### config.mk
export PLATFORM = ihp-sg13g2
export DESIGN_NAME = fetch_unit
export DESIGN_NICKNAME = d
export VERILOG_FILES = /design/src/rtl/fetch_unit.sv
export SDC_FILE = /design/constraint.sdc
export NUM_CORES = 1
export LEC_CHECK = 0
export BUFFER_PORTS_ARGS = -buffer_cell sg13g2_buf_2
export CAP_MARGIN = 10
export CORE_ASPECT_RATIO = 0.6
export CORE_UTILIZATION = 35
export CTS_CLUSTER_DIAMETER = 150
export DETAILED_ROUTE_END_ITERATION = 8
export PLACE_DENSITY = 0.63
export SETUP_SLACK_MARGIN = 0.1
export SYNTH_ARGS = -nofsm -noshare
export SYNTH_HDL_FRONTEND = slang
export SYNTH_SLANG_ARGS = --single-unit
### constraint.sdc
create_clock -name I_clk -period 1.91 [get_ports I_clk]
set_input_delay 0.382 -clock I_clk [delete_from_list [all_inputs] [get_ports I_clk]]
set_output_delay 0.382 -clock I_clk [all_outputs]
set_load 0.005 [all_outputs]
### src/rtl/fetch_unit.sv
// Instruction fetch stage: issues one memory request at a time, holds the
// returned word until the decoder takes it, and redirects on branch.
module fetch_unit #(
  parameter logic [15:0] RESET_PC = 16'h0000
) (
  input  logic        I_clk,
  input  logic        I_reset,
  input  logic        I_enable,
  input  logic        I_branch,
  input  logic [15:0] I_branch_target,
  input  logic        I_mem_ready,
  input  logic [15:0] I_mem_data,
  input  logic        I_ready,
  output logic        O_mem_req,
  output logic [15:0] O_mem_addr,
  output logic [15:0] O_instruction,
  output logic [15:0] O_pc,
  output logic        O_valid
);
  typedef enum logic [1:0] {IDLE, REQ, HOLD} state_t;

  state_t      state_q, state_d;
  logic [15:0] pc_q, pc_d;
  logic [15:0] addr_q, addr_d;
  logic [15:0] instr_q, instr_d;
  logic [15:0] ipc_q, ipc_d;
  logic        req_q, req_d;
  logic        valid_q, valid_d;

  always_comb begin
    state_d = state_q;
    pc_d    = pc_q;
    addr_d  = addr_q;
    instr_d = instr_q;
    ipc_d   = ipc_q;
    req_d   = req_q;
    valid_d = valid_q;
    // Branch wins over everything, including a word arriving this cycle.
    if (I_branch) begin
      pc_d    = I_branch_target;
      req_d   = 1'b0;
      valid_d = 1'b0;
      state_d = IDLE;
    end else begin
      case (state_q)
        IDLE: if (I_enable) begin
          state_d = REQ;
          req_d   = 1'b1;
          addr_d  = pc_q;
        end
        REQ: if (I_mem_ready) begin
          instr_d = I_mem_data;
          ipc_d   = pc_q;
          pc_d    = pc_q + 16'd2;
          valid_d = 1'b1;
          req_d   = 1'b0;
          state_d = HOLD;
        end
        HOLD: if (I_ready) begin
          valid_d = 1'b0;
          if (I_enable) begin
            state_d = REQ;
            req_d   = 1'b1;
            addr_d  = pc_q;
          end else begin
            state_d = IDLE;
          end
        end
        default: state_d = IDLE;
      endcase
    end
  end

  always_ff @(posedge I_clk or posedge I_reset) begin
    if (I_reset) begin
      state_q <= IDLE;
      pc_q    <= RESET_PC;
      addr_q  <= 16'h0000;
      instr_q <= 16'h0000;
      ipc_q   <= 16'h0000;
      req_q   <= 1'b0;
      valid_q <= 1'b0;
    end else begin
      state_q <= state_d;
      pc_q    <= pc_d;
      addr_q  <= addr_d;
      instr_q <= instr_d;
      ipc_q   <= ipc_d;
      req_q   <= req_d;
      valid_q <= valid_d;
    end
  end

  assign O_mem_req     = req_q;
  assign O_mem_addr    = addr_q;
  assign O_instruction = instr_q;
  assign O_pc          = ipc_q;
  assign O_valid       = valid_q;
endmodule

==> results.ini, run 1 <==
[clocking]
cts_made_buffers=17
cts.clk_slew.worst_paths_ns=0.03
clock_tree_from_tritoncts=built
htree_num_levels=4
worstSkewPairLatency_ns=0.29
post-cts-setup-buffer-count=0
tritoncts_num_sinks=68
postCtsHoldBufs=0
clock-root-buffer=buf_8
max_buffers_root_to_sink=2
cts_resized=0

[yosys]
synthDominantAreaCellType=dfrbpq_1
synth_most_common_cell=dfrbpq_1
synth.avg_cell_area_um2=24.1
synth_unique_cells=26
synth_top_flop_cell=dfrbpq_1
yosys.area.top_type_share=0.637
syn-num-nets=255
ys_ff_latch=68
synth_seq_area_share=0.637
syn-cell-area_mm2=0.00523
synth_common_cells=68 x dfrbpq_1, 50 x mux2_1, 23 x nand2_1
synth_top_cells_by_area=dfrbpq_1 64%, mux2_1 17%, nand2_1 3.2%
yosys_warnings=1
cells_after_synth=217

[final_layout]
final_cell_count_no_fill=348
final_util=0.484
post_route_cells_drive_above_1_share=0.319
areaGrowthSynthToFinish_pct=32.1
final_nets=376
diodes=0
final_area_mm2=0.00691

[floorplan]
die_x_um=193
tap_cell_count=0
io_pins=88
initial_utilization=0.366
core_region_area_mm2=0.0143
dieHeight_um=130
placement_rows=24
design.die.area_mm2=0.0250

[global_routing]
grtUsageTotal=0.0551
maximum_number_of_pins_on_one_net_before_global_route_repair=17
first_global_vias=2187
gr-total-overflow=0
global_route_wire_length_before_repair_mm=15.1
antenna_found_initial=0

[routing]
dr_total_vias=1954
postRouteWirelength_mm=10.0
average_vias_per_placed_instance=5.61
routed_wire_per_std_cell_um=28.8
detailedRoute.firstPassIterationCount=4
final_antenna_violating_net_count=0
remaining_drc_errors=0
drt_first_iter_violations=69

[power_and_ir_drop]
power.static_leakage_nw=515
report.power.total_w=0.00478
sequential_fraction_of_design_power=0.518
power.density_mw_per_mm2=692
net_switching_power_figure_w=0.000821
power_frac_comb=0.109
power.share.clock=0.372
power.ir.vdd_worst_mv=3.54
power.switching_fraction=0.172
cellInternalPower_w=0.00396

[place]
dp.final_hpwl_mm=7.82
placement.cell_area_mm2=0.00609
io_buffer_count=87
dp.cells=319
globalplace.congestion=0.538

[run_status]
violations=fanout limit
run_status=finished with violations

[critical_path]
worst_setup_path_startpoint=state_q[0]
ff2ff_setup_slack_ns=0.58
setup.worst_path.class=reg -> reg
worstPathRequired_ns=2.07
crit_path_cell_trace=nand3b_1, nor4_2, nand3_1, xor2_1, o21ai_1
path_delay_family=simple AND/OR/NAND/NOR gates
worstSetupStartpointType=flip-flop
crit_fanout=7
regToRegStartpoint=state_q[0]
crit_path_end_kind=flip-flop
critical_path_cell_count=5
timing.reg2reg.worst_path_depth=5
cp.buffers_inverters=0
worstPathArrival_ns=1.49
crit_slowest_cell=nand3b_1
regToRegEndpoint=pc_q[10]
worst_setup_path_endpoint=pc_q[10]
worst_path_largest_cell_delay_ns=0.31

[timing]
finalSetupViolations=0
finalWorstPathRequiredPeriod_ns=1.33
slew-limit-headroom=0.838
rsz_0062_raised_after_global_routing=no
finalMaxSlewViolations=0
finalClockSkew_ns=0.00739
fanout_violations=1
hold_violation_count_in_the_final_report=0
part_of_the_cycle_the_worst_path_needs=0.695
worst_slew_pin_slew_ns=0.407
max_clock_freq_mhz=754
final.setup.tns_ns=0

[min_path]
worstHoldPathType=in -> reg

[job]
max_cap_viol_count=0

[how the worst min path moves through the flow]
stage / from / endpoint / slack [ns] / cells past startpoint
after floorplan: O_mem_req / O_mem_req / 0.27 / 2
after global placement: O_mem_req / O_mem_req / 0.29 / 2
after detailed placement: O_mem_req / O_mem_req / 0.29 / 2
after CTS: I_branch_target[14] / pc_q[14] / 0.25 / 3
after global routing: I_branch_target[3] / pc_q[3] / 0.25 / 3
final: I_branch_target[14] / pc_q[14] / 0.26 / 3
[worst min-delay path, delay by kind of cell]
| family | cells | cell delay, ns |
|---|---|---|
| simple gates | 1 | 0.03 |
| compound gates | 1 | 0.04 |
| buf+inv | 1 | 0.06 |
[registers in the layout (all words and copies together), names as in the netlist]
name	cells
state_q	2
O_mem_addr	16
O_pc	16
O_instruction	16
pc_q	16
O_valid	1
O_mem_req	1
[per-layer routing]
| layer | global-route usage | wire length [µm] | up-vias |
|---|---|---|---|
| Metal5 | 0 | 0 | - |
| Metal1 | - | - | 1067 |
| Metal4 | 0 | 14 | 0 |
| Metal2 | 0.107 | 4350 | 883 |
| Metal3 | 0.112 | 5640 | 4 |
[power by group through the flow]
| stage | clock network [W] | registers, W | logic, W |
|---|---|---|---|
| final | 0.00178 | 0.00248 | 0.000522 |
| after global routing | 0.00187 | 0.00251 | 0.000581 |
| after CTS | 0.00180 | 0.00248 | 0.000537 |
| after detailed placement | 0 | 0.00249 | 0.000537 |
| after global placement | 0 | 0.00249 | 0.000533 |
| after floorplan | 0 | 0.00247 | 0.000233 |
[per-stage QoR]
step	setup slack [ns]	hold slack, ns
after global routing	0.472	0.249
final	0.583	0.260
after global placement	0.412	0.288
after detailed placement	0.408	0.293
after CTS	0.603	0.247
after floorplan	0.132	0.272
[cell usage in the layout (no fill, tap or decap)]
| master | netlist | layout |
|---|---|---|
| and3_1 | 1 | 1 |
| nor3_1 | 3 | 3 |
| nand2b_1 | 4 | 4 |
| xor2_1 | 7 | 7 |
| nand3_1 | 6 | 6 |
| nand3b_1 | 2 | 2 |
| a22oi_1 | 1 | 1 |
| inv_1 | 3 | 15 |
| dfrbpq_1 | 68 | 68 |
| o21ai_1 | 15 | 15 |
| buf_1 | 3 | 21 |
| or2_1 | 1 | 1 |
| nor4_1 | 1 | 1 |
| nand4_1 | 3 | 3 |
| nor2b_1 | 3 | 3 |
| nor2_2 | 1 | 1 |
| nor3_2 | 1 | 1 |
| xnor2_1 | 6 | 6 |
| nor4_2 | 2 | 2 |
| mux2_1 | 50 | 50 |
| buf_16 | 0 | 16 |
| nor2_1 | 2 | 2 |
| buf_2 | 4 | 90 |
| buf_8 | 2 | 1 |
| nand2_1 | 23 | 23 |
| and2_1 | 2 | 2 |
| a21oi_1 | 3 | 3 |
[cell type report]
class	instances	area (µm²)
clock inverters	12	65.3
clock buffers	17	749
multi-input cells	137	1780
repair buffers	111	969
inverters	3	16.3
flip-flops and latches	68	3330
fillers	797	7380
[kinds of logic after synthesis]
group	Yosys count	synth area share
xor+xnor	13	0.0361
compound gates	19	0.0333
buf+inv	12	0.0232
mux	50	0.173
simple gates	55	0.0968
flops	68	0.637
Power figures use the tool's default switching activity.
==> run 2: changes to the inputs <==
Settings changed: PLACE_DENSITY 0.63 to 0.65.
Clock period 1.91 ns to 1.2 ns, I/O delays scaled along.
==> run 2 against run 1 <==
The run still ends with fanout limit unresolved. Clock power up 60%. Clock skew down 0.0026 ns. Sequential share of layout area down 1.6 points. Final cell count up 5.2%. Core utilization up 1.8 points. Critical path depth up 2. First-iteration DRC count up 25%. Count of clock-buffer cells in the layout unchanged. Non-clock buffer count up 18. Hold slack worse by 0.14 ns. Sequential cell count unchanged. Highest routed layer unchanged.
==> results.ini, run 2 (synthesis results as in run 1) <==
[critical_path]
crit_fanout=4  ; -3
timing.reg2reg.worst_path_depth=7  ; +2
crit_slowest_cell=dfrbpq_1
worstPathArrival_ns=1.24  ; -0.25 ns
regToRegEndpoint=pc_q[15]
regToRegStartpoint=pc_q[4]
ff2ff_setup_slack_ns=0.12  ; -0.46 ns
worstSetupStartpointType=flip-flop
path_delay_family=simple AND/OR/NAND/NOR gates
crit_path_end_kind=flip-flop
crit_path_cell_trace=nand3_1, buf_4, buf_1, nor3_2, nand4_1, xor2_1, o21ai_1
setup.worst_path.class=reg -> reg
worst_setup_path_startpoint=pc_q[4]
worstPathRequired_ns=1.36  ; -0.71 ns
cp.buffers_inverters=2  ; +2
worst_path_largest_cell_delay_ns=0.19  ; -0.12 ns

[final_layout]
final_common_cell=buf_2
mostFrequentLayoutCells=98 x buf_2, 63 x dfrbpq_1, 50 x mux2_1
post_route_cells_drive_above_1_share=0.374  ; +0.0554
final_util=0.501  ; +0.0177
areaGrowthSynthToFinish_pct=36.9
final-seq-area_mm2=0.00334  ; +0.27%
diodes=0  ; unchanged
final_nets=394  ; +4.8%
multi_input_area_mm2=0.00180  ; +1.5%
fill_cells=787  ; -1.3%

[routing]
routed_wire_per_std_cell_um=28.3  ; -1.7%
detailedRoute.firstPassIterationCount=4  ; unchanged
average_vias_per_placed_instance=5.47  ; -2.6%
postRouteWirelength_mm=10.3  ; +3.4%
metal2_length_mm=4.67  ; +7.4%
drt_first_iter_violations=86  ; +25%
metal4_length_um=5  ; -64%
metal3_wl_post_dr_mm=5.67  ; +0.44%
final_antenna_violating_net_count=0  ; unchanged
remaining_drc_errors=0  ; unchanged
dr_total_vias=2002  ; +2.5%

[floorplan]
tap_cell_count=0  ; unchanged
design.die.area_mm2=0.0250  ; unchanged
core_region_area_mm2=0.0143  ; unchanged
die_x_um=193  ; unchanged
io_pins=88  ; unchanged
initial_utilization=0.366  ; unchanged
dieHeight_um=130  ; unchanged
placement_rows=24  ; unchanged

[global_routing]
global_route_wire_length_before_repair_mm=15.7  ; +4.4%
first_global_vias=2326  ; +6.4%
gr-total-overflow=0  ; unchanged
maximum_number_of_pins_on_one_net_before_global_route_repair=17  ; unchanged
grtUsageTotal=0.0569  ; +0.00179
antenna_found_initial=0  ; unchanged

[run_status]
violations=fanout limit
run_status=finished with violations

[timing]
fanout_violations=1  ; unchanged
slew-limit-headroom=0.911  ; +0.0737
rsz_0062_raised_after_global_routing=yes
worst_slew_pin_slew_ns=0.222  ; -0.185 ns
final.setup.tns_ns=0  ; unchanged
timing.final.ws_setup_ns=0.121  ; -0.462 ns
finalWorstPathRequiredPeriod_ns=1.08  ; -0.248 ns
hold_violation_count_in_the_final_report=0  ; unchanged
part_of_the_cycle_the_worst_path_needs=0.899  ; +0.204
max_clock_freq_mhz=927  ; +23%
hold-worst-slack_ns=0.117  ; -0.143 ns
finalClockSkew_ns=0.00479  ; -0.00261 ns
finalSetupViolations=0  ; unchanged
finalMaxSlewViolations=0  ; unchanged

[job]
max_cap_viol_count=0  ; unchanged

[clocking]
clock-root-buffer=buf_8
worstSkewPairLatency_ns=0.29  ; about the same
htree_num_levels=4  ; unchanged
max_buffers_root_to_sink=2  ; unchanged
clock_tree_from_tritoncts=built
tritoncts_num_sinks=68  ; unchanged
cts_made_buffers=17  ; unchanged
cts.clk_slew.worst_paths_ns=0.03  ; about the same
postCtsHoldBufs=0  ; unchanged

[min_path]
hold_start=I_branch_target[3]
min_to=pc_q[3]
holdPathStages=3  ; unchanged
worstHoldPathType=in -> reg

[power_and_ir_drop]
power.static_leakage_nw=505  ; -2.1%
power.ir.vdd_worst_mv=8.78  ; +150%
power.density_mw_per_mm2=1070  ; +54%

[place]
globalplace.congestion=0.540  ; +0.32%
dp.final_hpwl_mm=8.01  ; +2.4%
dpl_worst_slack_ns=0.0239  ; -0.384 ns
io_buffer_count=87  ; unchanged

[run 2: changes by cell type in the layout (fill, tap and decap cells not counted), sizes merged]
cell | previous run | this run
buf | 128 | 146
[run 2: metrics by stage]
stage | instance area [µm²] | total power [W] | cells
finish | 7160 | 0.00765 | 366
global route | 7160 | 0.00794 | 366
CTS | 7070 | 0.00772 | 361
detailed placement | 6240 | 0.00485 | 331
global placement | 6240 | 0.00483 | 331
floorplan | 5250 | 0.00430 | 217
[run 2: cell type report]
| class | instances | area share |
|---|---|---|
| clock inverters | 12 | 0.00912 |
| multi-input cells | 137 | 0.252 |
| repair buffers | 129 | 0.165 |
| clock buffers | 17 | 0.105 |
| flip-flops and latches | 68 | 0.467 |
| inverters | 3 | 0.00253 |
[run 2: power breakdown]
part           switching, W  total [W]  internal [W]
Sequential         0.000193    0.00394       0.00374
Combinational      0.000308   0.000869      0.000561
Clock              0.000820    0.00284       0.00202
Total               0.00132    0.00765       0.00633
[run 2: layer usage]
metal   vias to the layer above  share of wire  global-route usage
Metal5                        -              0                   0
Metal4                        0        0.00048                   0
Metal3                        2           0.55               0.115
Metal2                      901           0.45               0.111
Metal1                     1099              -                   -
[run 2: what timing repair did]
item | CTS | global route
setup buffers | 1 | 5
setup endpoints to repair | 3 | 55
resized for setup | 2 | 13
pin swaps | 2 | 8
[run 2: how the worst max path moves through the flow]
stage                               end  slack [ns]  cells past startpoint
final                          pc_q[15]        0.12                      7
after detailed placement       pc_q[15]        0.02                      7
after CTS                 O_mem_addr[9]        0.09                      6
after global routing            pc_q[4]        0.04                      6
after floorplan           O_mem_addr[1]        0.08                      4
after global placement         pc_q[10]        0.03                      6
[run 2: worst min-delay path, delay by kind of cell]
kind | cells | cell delay [ns]
compound gates | 1 | 0.04
buf+inv | 1 | 0.06
simple gates | 1 | 0.04
